--- config.mk ---
export PLATFORM = ihp-sg13g2
export DESIGN_NAME = cmd_decoder_flat
export DESIGN_NICKNAME = d
export VERILOG_FILES = /design/src/rtl/cmd_decoder_if.sv /design/src/rtl/cmd_decoder.sv /design/src/flat_wrapper.sv
export SDC_FILE = /design/constraint.sdc
export NUM_CORES = 1
export LEC_CHECK = 0
export BUFFER_PORTS_ARGS = -buffer_cell sg13g2_buf_1
export CORE_UTILIZATION = 50
export DETAILED_ROUTE_END_ITERATION = 12
export PLACE_DENSITY = 0.72
export REMOVE_ABC_BUFFERS = 1
export SLEW_MARGIN = 20
export SYNTH_ARGS = -nofsm -noshare
export SYNTH_HDL_FRONTEND = slang
export SYNTH_SLANG_ARGS = --single-unit
--- constraint.sdc ---
create_clock -name clk -period 1.5 [get_ports clk]
set_input_delay 0.075 -clock clk [delete_from_list [all_inputs] [get_ports clk]]
set_output_delay 0.075 -clock clk [all_outputs]
set_load 0.03 [all_outputs]
--- src/rtl/cmd_decoder_if.sv ---
// cmd_decoder_if: byte-source handshake plus font/text/pixel write bus of cmd_decoder
interface cmd_decoder_if #(
  parameter int TEXT_AW = 13
);
  logic               has_data;
  logic [7:0]         rd_data;
  logic               rd;
  logic               font_we;
  logic [11:0]        font_addr;
  logic [7:0]         font_wdata;
  logic               text_we;
  logic [TEXT_AW-1:0] text_addr;
  logic [7:0]         text_wdata;
  logic [7:0]         pixreg;
  logic               busy;
  logic               bad_cmd;
  modport master (
    output has_data, rd_data,
    input  rd, font_we, font_addr, font_wdata, text_we, text_addr, text_wdata, pixreg, busy, bad_cmd
  );
  modport slave (
    input  has_data, rd_data,
    output rd, font_we, font_addr, font_wdata, text_we, text_addr, text_wdata, pixreg, busy, bad_cmd
  );
endinterface

--- src/rtl/cmd_decoder.sv ---
// cmd_decoder: decodes a byte stream (bus.has_data/rd_data in, bus.rd out) into font/text memory writes, pixreg, busy and sticky bad_cmd
module cmd_decoder #(
  parameter int FONT_BYTES = 4096,
  parameter int TEXT_AW    = 13
) (
  input logic          clk,
  input logic          rst,
  cmd_decoder_if.slave bus
);
  typedef enum logic [2:0] {IDLE, FONT_DATA, PIX_DATA, ADDR_LO, ADDR_HI, TXT_COUNT, TXT_DATA} state_t;
  localparam logic [11:0] FONT_LAST = 12'(FONT_BYTES - 1);
  state_t             r_state;
  logic               r_rd, r_vld, r_font_we, r_text_we, r_bad;
  logic [7:0]         r_byte, r_font_wdata, r_text_wdata, r_pix;
  logic [11:0]        r_fcnt, r_font_addr;
  logic [8:0]         r_tcnt;
  logic [TEXT_AW-1:0] r_ptr, r_text_addr;
  always_ff @(posedge clk) begin
    if (rst) begin
      r_state      <= IDLE;
      r_rd         <= 1'b0;
      r_vld        <= 1'b0;
      r_byte       <= 8'h00;
      r_font_we    <= 1'b0;
      r_font_addr  <= 12'h000;
      r_font_wdata <= 8'h00;
      r_text_we    <= 1'b0;
      r_text_addr  <= '0;
      r_text_wdata <= 8'h00;
      r_pix        <= 8'h00;
      r_bad        <= 1'b0;
      r_fcnt       <= 12'h000;
      r_tcnt       <= 9'd0;
      r_ptr        <= '0;
    end else begin
      r_rd      <= bus.has_data & ~r_rd;
      r_vld     <= r_rd;
      r_font_we <= 1'b0;
      r_text_we <= 1'b0;
      if (r_rd) r_byte <= bus.rd_data;
      if (r_vld) begin
        case (r_state)
          IDLE: begin
            case (r_byte)
              8'h00: r_state <= IDLE;
              8'h80: begin
                r_state <= FONT_DATA;
                r_fcnt  <= 12'h000;
              end
              8'h81: r_state <= PIX_DATA;
              8'h82: r_state <= ADDR_LO;
              8'h83: r_state <= TXT_COUNT;
              default: r_bad <= 1'b1;
            endcase
          end
          FONT_DATA: begin
            r_font_we    <= 1'b1;
            r_font_addr  <= r_fcnt;
            r_font_wdata <= r_byte;
            r_fcnt       <= r_fcnt + 12'd1;
            if (r_fcnt == FONT_LAST) r_state <= IDLE;
          end
          PIX_DATA: begin
            r_pix   <= r_byte;
            r_state <= IDLE;
          end
          ADDR_LO: begin
            r_ptr   <= TEXT_AW'({r_ptr[TEXT_AW-1:8], r_byte});
            r_state <= ADDR_HI;
          end
          ADDR_HI: begin
            r_ptr   <= TEXT_AW'({r_byte, r_ptr[7:0]});
            r_state <= IDLE;
          end
          TXT_COUNT: begin
            r_tcnt  <= {r_byte == 8'h00, r_byte};
            r_state <= TXT_DATA;
          end
          TXT_DATA: begin
            r_text_we    <= 1'b1;
            r_text_addr  <= r_ptr;
            r_text_wdata <= r_byte;
            r_ptr        <= r_ptr + TEXT_AW'(1);
            r_tcnt       <= r_tcnt - 9'd1;
            if (r_tcnt == 9'd1) r_state <= IDLE;
          end
          default: r_state <= IDLE;
        endcase
      end
    end
  end
  assign bus.rd         = r_rd;
  assign bus.font_we    = r_font_we;
  assign bus.font_addr  = r_font_addr;
  assign bus.font_wdata = r_font_wdata;
  assign bus.text_we    = r_text_we;
  assign bus.text_addr  = r_text_addr;
  assign bus.text_wdata = r_text_wdata;
  assign bus.pixreg     = r_pix;
  assign bus.busy       = r_state != IDLE;
  assign bus.bad_cmd    = r_bad;
endmodule

--- src/flat_wrapper.sv ---
// flat-port wrapper written by rule: the top's interface ports become plain ports
module cmd_decoder_flat 
#(
  parameter int FONT_BYTES = 4096,
  parameter int TEXT_AW    = 13
)
  (clk, rst, bus_has_data, bus_rd_data, bus_rd, bus_font_we, bus_font_addr, bus_font_wdata, bus_text_we, bus_text_addr, bus_text_wdata, bus_pixreg, bus_busy, bus_bad_cmd);
  cmd_decoder_if #(.TEXT_AW(TEXT_AW)) bus_i ();
  input logic clk;
  input logic rst;
  input wire logic [$bits(bus_i.has_data)-1:0] bus_has_data;
  input wire logic [$bits(bus_i.rd_data)-1:0] bus_rd_data;
  output wire logic [$bits(bus_i.rd)-1:0] bus_rd;
  output wire logic [$bits(bus_i.font_we)-1:0] bus_font_we;
  output wire logic [$bits(bus_i.font_addr)-1:0] bus_font_addr;
  output wire logic [$bits(bus_i.font_wdata)-1:0] bus_font_wdata;
  output wire logic [$bits(bus_i.text_we)-1:0] bus_text_we;
  output wire logic [$bits(bus_i.text_addr)-1:0] bus_text_addr;
  output wire logic [$bits(bus_i.text_wdata)-1:0] bus_text_wdata;
  output wire logic [$bits(bus_i.pixreg)-1:0] bus_pixreg;
  output wire logic [$bits(bus_i.busy)-1:0] bus_busy;
  output wire logic [$bits(bus_i.bad_cmd)-1:0] bus_bad_cmd;
  assign bus_i.has_data = bus_has_data;
  assign bus_i.rd_data = bus_rd_data;
  assign bus_rd = bus_i.rd;
  assign bus_font_we = bus_i.font_we;
  assign bus_font_addr = bus_i.font_addr;
  assign bus_font_wdata = bus_i.font_wdata;
  assign bus_text_we = bus_i.text_we;
  assign bus_text_addr = bus_i.text_addr;
  assign bus_text_wdata = bus_i.text_wdata;
  assign bus_pixreg = bus_i.pixreg;
  assign bus_busy = bus_i.busy;
  assign bus_bad_cmd = bus_i.bad_cmd;
  cmd_decoder #(.FONT_BYTES(FONT_BYTES), .TEXT_AW(TEXT_AW)) u_core (.clk(clk), .rst(rst), .bus(bus_i));
endmodule
==> results of run 1 <==
-- cells in the mapped netlist (11+ instances only) --
cell type,count
sg13g2_o21ai_1,31
sg13g2_a21oi_1,82
sg13g2_nor2_1,33
sg13g2_mux2_1,12
sg13g2_and2_1,16
sg13g2_nor3_1,19
sg13g2_dfrbpq_1,99
sg13g2_nand3_1,11
sg13g2_nand2_1,120
sg13g2_buf_2,19
sg13g2_nand2b_1,20
sg13g2_buf_1,26
sg13g2_inv_1,20
-- where the power goes --
part / internal [mW] / switching [mW]
registers: 3.58 / 0.00969
logic: 0.0556 / 0.106
clock network: 0.832 / 0.664
total: 4.47 / 0.780
-- worst max-delay path: stages, from the launching register on --
cell             delay (ns)
sg13g2_dfrbpq_1        0.28
sg13g2_nor3_2          0.09
sg13g2_and3_2          0.12
sg13g2_o21ai_1         0.36
sg13g2_buf_1           0.23
sg13g2_or3_1           0.12
sg13g2_a21oi_2         0.05
-- registers in the layout, indices dropped and copies added (netlist names), 3 cells and up --
signal / cells
u_core.bus.font_addr: 12
u_core.r_tcnt: 9
u_core.bus.text_wdata: 8
u_core.bus.font_wdata: 8
u_core.bus.text_addr: 13
u_core.r_fcnt: 12
u_core.bus.pixreg: 8
u_core.r_ptr: 13
u_core.r_state: 3
u_core.r_byte: 8
-- layout by cell type (no fill, tap or decap), drive strengths merged --
cell,instances
inv,33
nand3b,2
xnor2,1
nand2,123
nor2,34
or2,1
nor2b,5
nor4,8
nand4,9
nor3,21
dlygate4sd3,9
xor2,1
a21o,7
and4,3
buf,148
a221oi,8
a21oi,86
a22oi,9
tiehi,99
o21ai,31
dfrbpq,99
and2,16
nand2b,20
and3,4
mux2,12
nand3,11
or3,9
or4,1
-- cells by family after synthesis --
group / count (synthesis)
compound gates: 141
xor+xnor: 2
buf+inv: 79
flops: 99
mux: 12
other cells: 1
simple gates: 267
-- cell type report --
cell class              count  area [um^2]  area share, %
tie cells                  99          719           6.41
inverters                  20          109          0.971
clock buffers              17          392           3.50
repair buffers            140         1120           10.0
clock inverters            13         70.8          0.631
flip-flops and latches     99         4850           43.3
multi-input cells         422         3950           35.2
-- how the worst min path moves through the flow --
stage            startpoint                 endpoint  slack (ns)  cells after the start
3_5_place_dp   bus_has_data            u_core.bus.rd        0.22                      3
4_1_cts                 rst  u_core.bus.font_addr[6]        0.03                      3
3_3_place_gp   bus_has_data            u_core.bus.rd        0.22                      3
2_1_floorplan           rst       u_core.bus.bad_cmd        0.13                      1
6_report                rst  u_core.bus.font_addr[6]        0.04                      3
5_1_grt                 rst  u_core.bus.font_addr[7]        0.02                      3
-- stage by stage --
step | util, % | hold slack, ns | cell area, um^2
2_1_floorplan | - | 0.128 | 9630
3_3_place_gp | 56.5 | 0.220 | 10600
3_5_place_dp | 56.5 | 0.224 | 10600
4_1_cts | 59.7 | 0.0293 | 11200
5_1_grt | 59.8 | 0.0165 | 11200
6_report | 59.8 | 0.0406 | 11200
-- layer usage --
layer	GRT usage, %	vias up	share of wire, %
Metal5	0	-	0.069
Metal4	0	2	3.7
Metal3	12.4	118	43
Metal2	20.8	1985	53
Metal1	-	2408	-
-- what timing repair did --
action | CTS | global route
setup buffers | 0 | 2
endpoints found under the setup margin | 0 | 1
hold buffers | 9 | 0
endpoints found under the hold margin | 9 | 0
==> results_tabular.tex, run 1 <==
\begin{tabular}{lr}
\hline
Metric & Value \\
\hline
\multicolumn{2}{l}{\textbf{Status}} \\
Status & complete, but fails checks \\
Violated checks & fanout limit \\
\multicolumn{2}{l}{\textbf{Job}} \\
Reported max-cap violation count & 0 \\
\multicolumn{2}{l}{\textbf{Yosys}} \\
Synthesized-area fraction occupied by and/or/nand/nor cells & 24.2\% \\
Cells after Synth & 601 \\
Proportion of synthesized chip area in sequential cells & 50.7\% \\
Largest family of logic cells by synthesized area & simple AND/OR/NAND/NOR gates \\
Number of register bits inferred by synthesis & 99 \\
Avg Cell Area, Syn & 15.9 um\^{}2 \\
Number of distinct library cell variants in the gate-level netlist after synthesis & 36 \\
Proportion of synthesized area in mux cells & 2.28\% \\
Parity-gate share of the synthesized area counting xor and xnor cells & 0.304\% \\
Area of the mapped netlist & 9560 um\^{}2 \\
Compound-Gate Fraction of Synth Area & 14.5\% \\
Area share of the largest cell type after synthesis & 50.7\% \\
Area leader, netlist & sg13g2\_dfrbpq\_1 \\
Top area cells in the synthesized netlist & sg13g2\_dfrbpq\_1 51\%, sg13g2\_nand2\_1 9.1\%, sg13g2\_a21oi\_1 7.8\% \\
Main flop type after synthesis & sg13g2\_dfrbpq\_1 \\
Synthesis Warnings & 1 \\
\multicolumn{2}{l}{\textbf{Clock network}} \\
Clock buffer count from CTS & 17 \\
TritonCTS Sinks & 99 \\
Max H-tree Level & 4 \\
Maximum root-to-sink buffer count & 2 \\
Clk pin slew, worst setup/hold paths & 0.04 ns \\
Clock root cell & sg13g2\_buf\_4 \\
Worst-Skew Late Latency & 0.35 ns \\
CTS tree & done \\
Post-CTS resize count & 0 \\
\multicolumn{2}{l}{\textbf{Power and ir drop}} \\
Worst voltage drop across the vdd grid & 12.7 mV \\
Leakage power of the design & 517 nW \\
Power density over the cells & 468 nW/um\^{}2 \\
Design Power & 5.25 mW \\
\multicolumn{2}{l}{\textbf{Floorplanning}} \\
Y dimension of the die & 173 um \\
Core ar. & 18,700 um\^{}2 \\
DIE AREA & 30,000 um\^{}2 \\
Number of tapcells & 0 \\
Count of boundary I/O pins & 65 \\
Row count & 36 \\
Horizontal extent of the die & 173 um \\
Initial core utilization & 51.0\% \\
\multicolumn{2}{l}{\textbf{Timing}} \\
Sum of negative setup slack & 0 ns \\
Actual slew at the worst max-slew pin & 0.443 ns \\
Endpoints failing setup & 0 \\
Final hold violations & 0 \\
Setup Skew & 0.0124 ns \\
Pins over their fanout limit & 1 \\
Final Critical Period & 1.37 ns \\
Final cycle utilization of the critical path & 91.6\% \\
Worst slew margin relative to its limit & 82.3\% \\
Max Freq & 727 MHz \\
Crit path setup slack, layout & 0.125 ns \\
RSZ-0062 raised after global routing & no \\
Final slew viol count & 0 \\
\multicolumn{2}{l}{\textbf{Cells and area}} \\
Number of diodes & 0 \\
Number of nets at the end of the flow & 810 \\
Final-layout fill cell count & 1,003 \\
Share of cells above drive strength 1 & 4.57\% \\
Final cell count without fillers & 810 \\
Area growth from synthesis to final layout & 17.2\% \\
\multicolumn{2}{l}{\textbf{Placed design}} \\
Setup slack at placement & 0.131 ns \\
Number of buffers added on ports & 64 \\
Routability congestion estimate & 0.511 \\
Number of placed instances with taps included & 769 \\
DP Wirelength & 13,500 um \\
\multicolumn{2}{l}{\textbf{Setup path}} \\
Depth of the most critical reg-to-reg path & 6 \\
Register-to-register setup slack & 0.13 ns \\
Worst Setup End Kind & register \\
Critical register-to-register path endpoint & u\_core.r\_fcnt[1] \\
Worst setup startpoint & u\_core.r\_byte[4] \\
Critical-path maximum fanout & 8 \\
Origin of the critical flop-to-flop path & u\_core.r\_byte[4] \\
Required time at the worst-slack endpoint & 1.73 ns \\
Critical Setup Path Class & register to register \\
Kind of start point of the critical path & register \\
Data arrival time of the critical path & 1.60 ns \\
Critical Path Sink & u\_core.r\_fcnt[1] \\
\multicolumn{2}{l}{\textbf{Detailed routing}} \\
DRC marker count from the first detailed-route iteration & 203 \\
Metal2 Routed Length & 9320 um \\
WL per Instance & 21.6 um \\
Overall via count from detail\_route & 4,513 \\
Routed Metal3 length & 7530 um \\
Final routed wirelength across all metal layers & 17,500 um \\
Routed length on Metal4 & 644 um \\
Number of nets still failing antenna checks after routing & 0 \\
Ratio of routed vias to standard cells & 5.57 \\
First-pass detailed-route iteration total & 4 \\
Number of remaining DRC errors & 0 \\
\multicolumn{2}{l}{\textbf{Global routing}} \\
Global-route total usage across every layer & 8.03\% \\
Via count of the first global-routing pass & 4,595 \\
Antenna violations before repair & 0 \\
GR Overflow Total & 0 \\
Pin count of the biggest net entering global routing & 17 \\
Wire length of the first global-routing pass & 28,600 um \\
\multicolumn{2}{l}{\textbf{Worst hold path}} \\
Hold/Removal Path Class & input pin to register \\
\hline
\end{tabular}
Power figures use the tool's default switching activity.
==> run 2, diff against run 1 <==
Settings changed: GPL_TIMING_DRIVEN from default to 0.
==> results_tabular.tex, run 2 (synthesized netlist as in run 1, its figures left out) <==
\begin{tabular}{lr}
\hline
Metric & Value \\
\hline
\multicolumn{2}{l}{\textbf{Status}} \\
Status & complete, but fails checks (unchanged) \\
Violated checks & fanout limit (unchanged) \\
\multicolumn{2}{l}{\textbf{Clock network}} \\
Clk pin slew, worst setup/hold paths & 0.04 ns (about the same) \\
Max H-tree Level & 4 (unchanged) \\
Clock buffer count from CTS & 17 (unchanged) \\
Clock root cell & sg13g2\_buf\_4 (unchanged) \\
Worst-Skew Late Latency & 0.34 ns (was 0.35 ns) \\
Maximum root-to-sink buffer count & 2 (unchanged) \\
CTS tree & done (unchanged) \\
TritonCTS Sinks & 99 (unchanged) \\
\multicolumn{2}{l}{\textbf{Floorplanning}} \\
Number of tapcells & 0 (unchanged) \\
Initial core utilization & 51.0\% (unchanged) \\
Horizontal extent of the die & 173 um (unchanged) \\
DIE AREA & 30,000 um\^{}2 (unchanged) \\
Row count & 36 (unchanged) \\
Core ar. & 18,700 um\^{}2 (unchanged) \\
Count of boundary I/O pins & 65 (unchanged) \\
Y dimension of the die & 173 um (unchanged) \\
\multicolumn{2}{l}{\textbf{Detailed routing}} \\
Final routed wirelength across all metal layers & 18,300 um (was 17,500 um) \\
Number of remaining DRC errors & 0 (unchanged) \\
First-pass detailed-route iteration total & 8 (was 4) \\
Ratio of routed vias to standard cells & 5.73 (was 5.57) \\
DRC marker count from the first detailed-route iteration & 359 (was 203) \\
Number of nets still failing antenna checks after routing & 0 (unchanged) \\
WL per Instance & 22.8 um (was 21.6 um) \\
Overall via count from detail\_route & 4,607 (was 4,513) \\
\multicolumn{2}{l}{\textbf{Timing}} \\
Setup Skew & 0.00807 ns (was 0.0124 ns) \\
Endpoints failing setup & 0 (unchanged) \\
Pins over their fanout limit & 1 (unchanged) \\
Final cycle utilization of the critical path & 94.9\% (was 91.6\%) \\
Max Freq & 703 MHz (was 727 MHz) \\
Final hold violations & 0 (unchanged) \\
Sum of negative setup slack & 0 ns (unchanged) \\
Final slew viol count & 0 (unchanged) \\
Actual slew at the worst max-slew pin & 0.336 ns (was 0.443 ns) \\
Final Critical Period & 1.42 ns (was 1.37 ns) \\
Worst slew margin relative to its limit & 86.6\% (was 82.3\%) \\
Hold WS & 0.0414 ns (was 0.0406 ns) \\
\multicolumn{2}{l}{\textbf{Cells and area}} \\
Number of nets at the end of the flow & 804 (was 810) \\
Most common cell after layout, fill and taps aside & sg13g2\_nand2\_1 (was sg13g2\_buf\_1) \\
Final cell count without fillers & 804 (was 810) \\
Area growth from synthesis to final layout & 17.9\% (was 17.2\%) \\
Number of diodes & 0 (unchanged) \\
Total non-filler cell area in the finished layout & 11,300 um\^{}2 (was 11,200 um\^{}2) \\
Share of cells above drive strength 1 & 7.21\% (was 4.57\%) \\
Top library cells by usage in the layout, fill and taps aside & 119 x sg13g2\_nand2\_1, 104 x sg13g2\_buf\_1, 99 x sg13g2\_tiehi (was 126 x sg13g2\_buf\_1, 120 x sg13g2\_nand2\_1, 99 x sg13g2\_dfrbpq\_1, 99 x sg13g2\_tiehi, 82 x sg13g2\_a21oi\_1) \\
\multicolumn{2}{l}{\textbf{Setup path}} \\
Critical Path, Cell by Cell & buf\_1 > nor2b\_1 > and2\_2 > buf\_4 > a221oi\_1 > mux2\_1 > nor2\_1 (was nor3\_2 > and3\_2 > o21ai\_1 > buf\_1 > or3\_1 > a21oi\_2) \\
Cell with the largest stage delay on the worst path & sg13g2\_a221oi\_1 (was sg13g2\_o21ai\_1) \\
Data arrival time of the critical path & 1.64 ns (was 1.60 ns) \\
Required time at the worst-slack endpoint & 1.71 ns (was 1.73 ns) \\
Crit path buffers/inverters & 2 (was 1) \\
Worst Setup End Kind & register (unchanged) \\
Critical Setup Path Class & register to register (unchanged) \\
Origin of the critical flop-to-flop path & u\_core.r\_state[0] (was u\_core.r\_byte[4]) \\
Worst setup startpoint & u\_core.r\_state[0] (was u\_core.r\_byte[4]) \\
Top delay family on crit path & simple AND/OR/NAND/NOR gates (was compound AO/OA/AOI/OAI gates) \\
Critical-path maximum fanout & 8 (unchanged) \\
Biggest cell delay along the critical path & 0.25 ns (was 0.36 ns) \\
Kind of start point of the critical path & register (unchanged) \\
\multicolumn{2}{l}{\textbf{Placed design}} \\
Routability congestion estimate & 0.509 (was 0.511) \\
DP Wirelength & 14,000 um (was 13,500 um) \\
Placed Area & 10,500 um\^{}2 (was 10,600 um\^{}2) \\
Number of buffers added on ports & 64 (unchanged) \\
Number of placed instances with taps included & 762 (was 769) \\
\multicolumn{2}{l}{\textbf{Power and ir drop}} \\
Worst voltage drop across the vdd grid & 12.9 mV (was 12.7 mV) \\
Leakage power of the design & 509 nW (was 517 nW) \\
Power density over the cells & 467 nW/um\^{}2 (was 468 nW/um\^{}2) \\
Design Power & 5.27 mW (was 5.25 mW) \\
\multicolumn{2}{l}{\textbf{Global routing}} \\
Wire length of the first global-routing pass & 29,200 um (was 28,600 um) \\
Pin count of the biggest net entering global routing & 17 (unchanged) \\
Global-route total usage across every layer & 8.32\% (was 8.03\%) \\
GR Overflow Total & 0 (unchanged) \\
Via count of the first global-routing pass & 4,541 (was 4,595) \\
Antenna violations before repair & 0 (unchanged) \\
\multicolumn{2}{l}{\textbf{Job}} \\
Reported max-cap violation count & 0 (unchanged) \\
\multicolumn{2}{l}{\textbf{Worst hold path}} \\
Hold/Removal Path Class & input pin to register (unchanged) \\
Hold Crit Start & rst (unchanged) \\
\hline
\end{tabular}
==> run 2: stage by stage <==
step	utilization [%]	setup slack, ns
global placement	53.8	-0.676
detailed placement	56.1	-0.380
CTS	59.7	0.0178
global route	60.2	-0.00436
floorplan	-	0.0879
finish	60.2	0.0767
==> run 2: path summary, 6_finish.rpt <==
check                       endpoint  slack [ns]  cells after the start
setup / recovery   u_core.r_state[0]        0.08                      7
hold / removal    u_core.bus.bad_cmd        0.04                      3
setup reg to reg   u_core.r_state[0]        0.08                      7
hold reg to reg   u_core.bus.bad_cmd        0.29                      2
==> run 2: cell type report <==
class	instances	area [um^2]
multi-input cells	422	3960
tie cells	99	719
repair buffers	134	1170
clock inverters	13	70.8
flip-flops and latches	99	4850
inverters	20	109
clock buffers	17	392
fillers	1030	7470
==> run 2: timing repair <==
| item | in CTS | in global routing |
|---|---|---|
| endpoints found under the hold margin | 9 | 0 |
| setup buffers | 2 | 4 |
| setup endpoints to repair | 46 | 27 |
| resized for setup | 24 | 13 |
| pin swaps | 1 | 3 |
| hold buffers | 9 | 0 |
==> run 2: layer usage <==
metal	part of all wire [%]	global-route usage [%]	routed length [um]	vias to the layer above
Metal1	-	-	-	2403
Metal2	53	21.4	9620	2057
Metal3	43	12.8	7920	147
Metal4	4.2	0.0300	772	0
Metal5	0	0	0	-
==> run 2: worst register-to-register path, stage by stage, from the launching register on <==
cell and delay [ns]:
sg13g2_dfrbpq_1 0.19, sg13g2_buf_1 0.18, sg13g2_nor2b_1 0.11, sg13g2_and2_2 0.16, sg13g2_buf_4 0.12, sg13g2_a221oi_1 0.25, sg13g2_mux2_1 0.22, sg13g2_nor2_1 0.06
==> run 2: power breakdown <==
group / total [mW] / switching (mW) / internal (mW)
Combinational: 0.170 / 0.111 / 0.0596
Clock: 1.50 / 0.671 / 0.832
Sequential: 3.59 / 0.0130 / 3.58
Total: 5.27 / 0.795 / 4.47
==> run 3, diff against run 2 <==
Settings changed: ABC_AREA from default to 1.
==> results_tabular.tex, run 3 <==
\begin{tabular}{lr}
\hline
Metric & Value \\
\hline
\multicolumn{2}{l}{\textbf{Status}} \\
Status & complete, but fails checks (unchanged) \\
Violated checks & fanout limit (unchanged) \\
\multicolumn{2}{l}{\textbf{Global routing}} \\
Wire length of the first global-routing pass & 27,000 um (was 29,200 um) \\
Via count of the first global-routing pass & 4,223 (was 4,541) \\
Global-route total usage across every layer & 8.34\% (was 8.32\%) \\
GR Overflow Total & 0 (unchanged) \\
Pin count of the biggest net entering global routing & 17 (unchanged) \\
Antenna violations before repair & 0 (unchanged) \\
\multicolumn{2}{l}{\textbf{Setup path}} \\
Critical Setup Path Class & register to register (unchanged) \\
Critical-path maximum fanout & 8 (unchanged) \\
Data arrival time of the critical path & 1.66 ns (was 1.64 ns) \\
Kind of start point of the critical path & register (unchanged) \\
Worst Setup End Kind & register (unchanged) \\
Depth of the most critical reg-to-reg path & 15 (was 7) \\
Required time at the worst-slack endpoint & 1.71 ns (about the same) \\
\multicolumn{2}{l}{\textbf{Placed design}} \\
Number of buffers added on ports & 64 (unchanged) \\
DP Wirelength & 12,800 um (was 14,000 um) \\
Placed Area & 9830 um\^{}2 (was 10,500 um\^{}2) \\
Routability congestion estimate & 0.468 (was 0.509) \\
\multicolumn{2}{l}{\textbf{Floorplanning}} \\
DIE AREA & 27,700 um\^{}2 (was 30,000 um\^{}2) \\
Count of boundary I/O pins & 65 (unchanged) \\
Y dimension of the die & 167 um (was 173 um) \\
Core ar. & 16,800 um\^{}2 (was 18,700 um\^{}2) \\
Horizontal extent of the die & 167 um (was 173 um) \\
Initial core utilization & 51.4\% (was 51.0\%) \\
Number of tapcells & 0 (unchanged) \\
Row count & 34 (was 36) \\
\multicolumn{2}{l}{\textbf{Detailed routing}} \\
DRC marker count from the first detailed-route iteration & 255 (was 359) \\
WL per Instance & 21.9 um (was 22.8 um) \\
Routed Metal3 length & 6600 um (was 7920 um) \\
Final routed wirelength across all metal layers & 17,200 um (was 18,300 um) \\
Metal2 Routed Length & 9680 um (was 9620 um) \\
First-pass detailed-route iteration total & 4 (was 8) \\
Overall via count from detail\_route & 4,330 (was 4,607) \\
Routed length on Metal4 & 897 um (was 772 um) \\
Ratio of routed vias to standard cells & 5.52 (was 5.73) \\
Number of nets still failing antenna checks after routing & 0 (unchanged) \\
Number of remaining DRC errors & 0 (unchanged) \\
\multicolumn{2}{l}{\textbf{Yosys}} \\
Number of distinct library cell variants in the gate-level netlist after synthesis & 31 (was 36) \\
Library cell with the highest instance count after synthesis & sg13g2\_dfrbpq\_1 (was sg13g2\_nand2\_1) \\
Top area cells in the synthesized netlist & sg13g2\_dfrbpq\_1 56\%, sg13g2\_o21ai\_1 9.4\%, sg13g2\_a21oi\_1 9.2\% (was sg13g2\_dfrbpq\_1 51\%, sg13g2\_nand2\_1 9.1\%, sg13g2\_a21oi\_1 7.8\%) \\
Area of the mapped netlist & 8650 um\^{}2 (was 9560 um\^{}2) \\
Commonest cells in the synthesized netlist & 99 x sg13g2\_dfrbpq\_1, 90 x sg13g2\_o21ai\_1, 88 x sg13g2\_a21oi\_1 (was 120 x sg13g2\_nand2\_1, 99 x sg13g2\_dfrbpq\_1, 82 x sg13g2\_a21oi\_1) \\
Area share of the largest cell type after synthesis & 56.1\% (was 50.7\%) \\
Main flop type after synthesis & sg13g2\_dfrbpq\_1 (unchanged) \\
Synthesis Warnings & 1 (unchanged) \\
Number of register bits inferred by synthesis & 99 (unchanged) \\
Avg Cell Area, Syn & 16.1 um\^{}2 (was 15.9 um\^{}2) \\
Area leader, netlist & sg13g2\_dfrbpq\_1 (unchanged) \\
Proportion of synthesized chip area in sequential cells & 56.1\% (was 50.7\%) \\
Cells after Synth & 538 (was 601) \\
\multicolumn{2}{l}{\textbf{Timing}} \\
Final cycle utilization of the critical path & 96.4\% (was 94.9\%) \\
Max Freq & 691 MHz (was 703 MHz) \\
Endpoints failing setup & 0 (unchanged) \\
Setup Skew & 0.00786 ns (was 0.00807 ns) \\
Final hold violations & 0 (unchanged) \\
Worst slew margin relative to its limit & 91.5\% (was 86.6\%) \\
Final Critical Period & 1.45 ns (was 1.42 ns) \\
Final slew viol count & 0 (unchanged) \\
Pins over their fanout limit & 1 (unchanged) \\
Actual slew at the worst max-slew pin & 0.212 ns (was 0.336 ns) \\
\multicolumn{2}{l}{\textbf{Clock network}} \\
TritonCTS Sinks & 99 (unchanged) \\
Max H-tree Level & 4 (unchanged) \\
Maximum root-to-sink buffer count & 2 (unchanged) \\
Worst-Skew Late Latency & 0.34 ns (about the same) \\
Clk pin slew, worst setup/hold paths & 0.04 ns (about the same) \\
Clock root cell & sg13g2\_buf\_4 (unchanged) \\
Clock buffer count from CTS & 17 (unchanged) \\
CTS tree & done (unchanged) \\
\multicolumn{2}{l}{\textbf{Cells and area}} \\
Number of nets at the end of the flow & 785 (was 804) \\
Number of diodes & 0 (unchanged) \\
Fin util & 65.1\% (was 60.2\%) \\
Share of cells above drive strength 1 & 10.7\% (was 7.21\%) \\
Most common cell after layout, fill and taps aside & sg13g2\_buf\_1 (was sg13g2\_nand2\_1) \\
Top library cells by usage in the layout, fill and taps aside & 117 x sg13g2\_buf\_1, 99 x sg13g2\_tiehi, 91 x sg13g2\_dfrbpq\_1 (was 119 x sg13g2\_nand2\_1, 104 x sg13g2\_buf\_1, 99 x sg13g2\_tiehi) \\
Area growth from synthesis to final layout & 26.8\% (was 17.9\%) \\
Total non-filler cell area in the finished layout & 11,000 um\^{}2 (was 11,300 um\^{}2) \\
\multicolumn{2}{l}{\textbf{Worst hold path}} \\
Number of instances on the worst hold path & 3 (unchanged) \\
Hold/Removal Path Class & input pin to register (unchanged) \\
\multicolumn{2}{l}{\textbf{Power and ir drop}} \\
Worst voltage drop across the vdd grid & 7.60 mV (was 12.9 mV) \\
Power density over the cells & 488 nW/um\^{}2 (was 467 nW/um\^{}2) \\
Leakage power of the design & 423 nW (was 509 nW) \\
\multicolumn{2}{l}{\textbf{Job}} \\
Reported max-cap violation count & 0 (unchanged) \\
\hline
\end{tabular}
## run 3: cell count changes after synthesis, moves of 7 or more
| cell | delta |
|---|---|
| sg13g2_buf_2 | -17 |
| sg13g2_nand3_1 | +7 |
| sg13g2_o21ai_1 | +59 |
| sg13g2_nand2b_1 | -12 |
| sg13g2_and2_1 | -16 |
| sg13g2_inv_1 | +55 |
| sg13g2_nand2_1 | -88 |
| sg13g2_or3_1 | -9 |
| sg13g2_mux2_1 | -12 |
## run 3: cell families (layout without fill, tap and decap cells)
group | after synthesis | in the layout | share of synthesized area (%)
AOI/OAI and AO/OA | 194 | 194 | 21.1
xor gates and xnor gates | 6 | 6 | 1.01
buffers and inverters | 113 | 262 | 8.89
DFF | 99 | 99 | 56.1
other | 1 | 99 | 0.0839
and+or+nand+nor | 125 | 125 | 12.8
## run 3: area by class of cell
class                           instances  area (um^2)
Timing Repair Buffer                  150         1370
Sequential cell                        99         4860
Inverter                               82          481
Clock buffer                           17          392
Clock inverter                         13         70.8
Multi-Input combinational cell        325         3070
Tie cell                               99          719
Fill cell                             860         5880
## run 3: metal layers
| metal | vias to the layer above | part of all wire [%] | GRT usage, % |
|---|---|---|---|
| Metal5 | - | 0.093 | 0 |
| Metal4 | 5 | 5.2 | 0.360 |
| Metal3 | 125 | 38 | 11.7 |
| Metal2 | 1943 | 56 | 22.8 |
| Metal1 | 2257 | - | - |
## run 3: worst paths after layout
| check | start | end | slack (ns) |
|---|---|---|---|
| min | rst | u_core.r_tcnt[3] | 0.08 |
| max | u_core.r_state[2] | u_core.r_tcnt[5] | 0.05 |
| min reg2reg | u_core.bus.text_addr[10] | u_core.bus.text_addr[10] | 0.28 |
| max reg2reg | u_core.r_state[2] | u_core.r_tcnt[5] | 0.05 |
## run 3: metrics by stage
stage / setup slack [ns] / hold slack, ns / cells / total power [mW] / TNS [ns]
after floorplan: -0.361 / 0.128 / 605 / 3.77 / -10.52
after global placement: -1.01 / 0.224 / 669 / 3.83 / -59.71
after detailed placement: -0.741 / 0.225 / 711 / 3.84 / -27.00
after CTS: 0.00886 / 0.0716 / 756 / 5.36 / 0
after global routing: -0.0184 / 0.0732 / 785 / 5.50 / -0.0497
final: 0.0533 / 0.0758 / 785 / 5.35 / 0
## run 3: repair_timing
action	4_1_cts	5_1_grt
setup endpoints to repair	56	64
setup buffers	5	29
pin swaps	3	14
hold buffers	10	0
endpoints found under the hold margin	10	0
resized for setup	32	31
## run 3: worst max-delay path: stages (launching register included)
cell and delay [ns]:
sg13g2_dfrbpq_2 0.19, sg13g2_inv_2 0.04, sg13g2_nor2_2 0.08, sg13g2_inv_2 0.05, sg13g2_buf_8 0.08, sg13g2_nor2_2 0.07, sg13g2_buf_8 0.09, sg13g2_buf_16 0.07
sg13g2_inv_2 0.04, sg13g2_buf_8 0.08, sg13g2_a21oi_2 0.10, sg13g2_inv_4 0.05, sg13g2_buf_8 0.08, sg13g2_a21o_1 0.13, sg13g2_a21o_1 0.13, sg13g2_a21oi_2 0.06
## run 3: power by group
part | total [mW] | internal (mW) | switching (mW)
Sequential | 3.62 | 3.60 | 0.0211
Combinational | 0.220 | 0.0701 | 0.149
Clock | 1.50 | 0.832 | 0.672
Total | 5.35 | 4.50 | 0.842
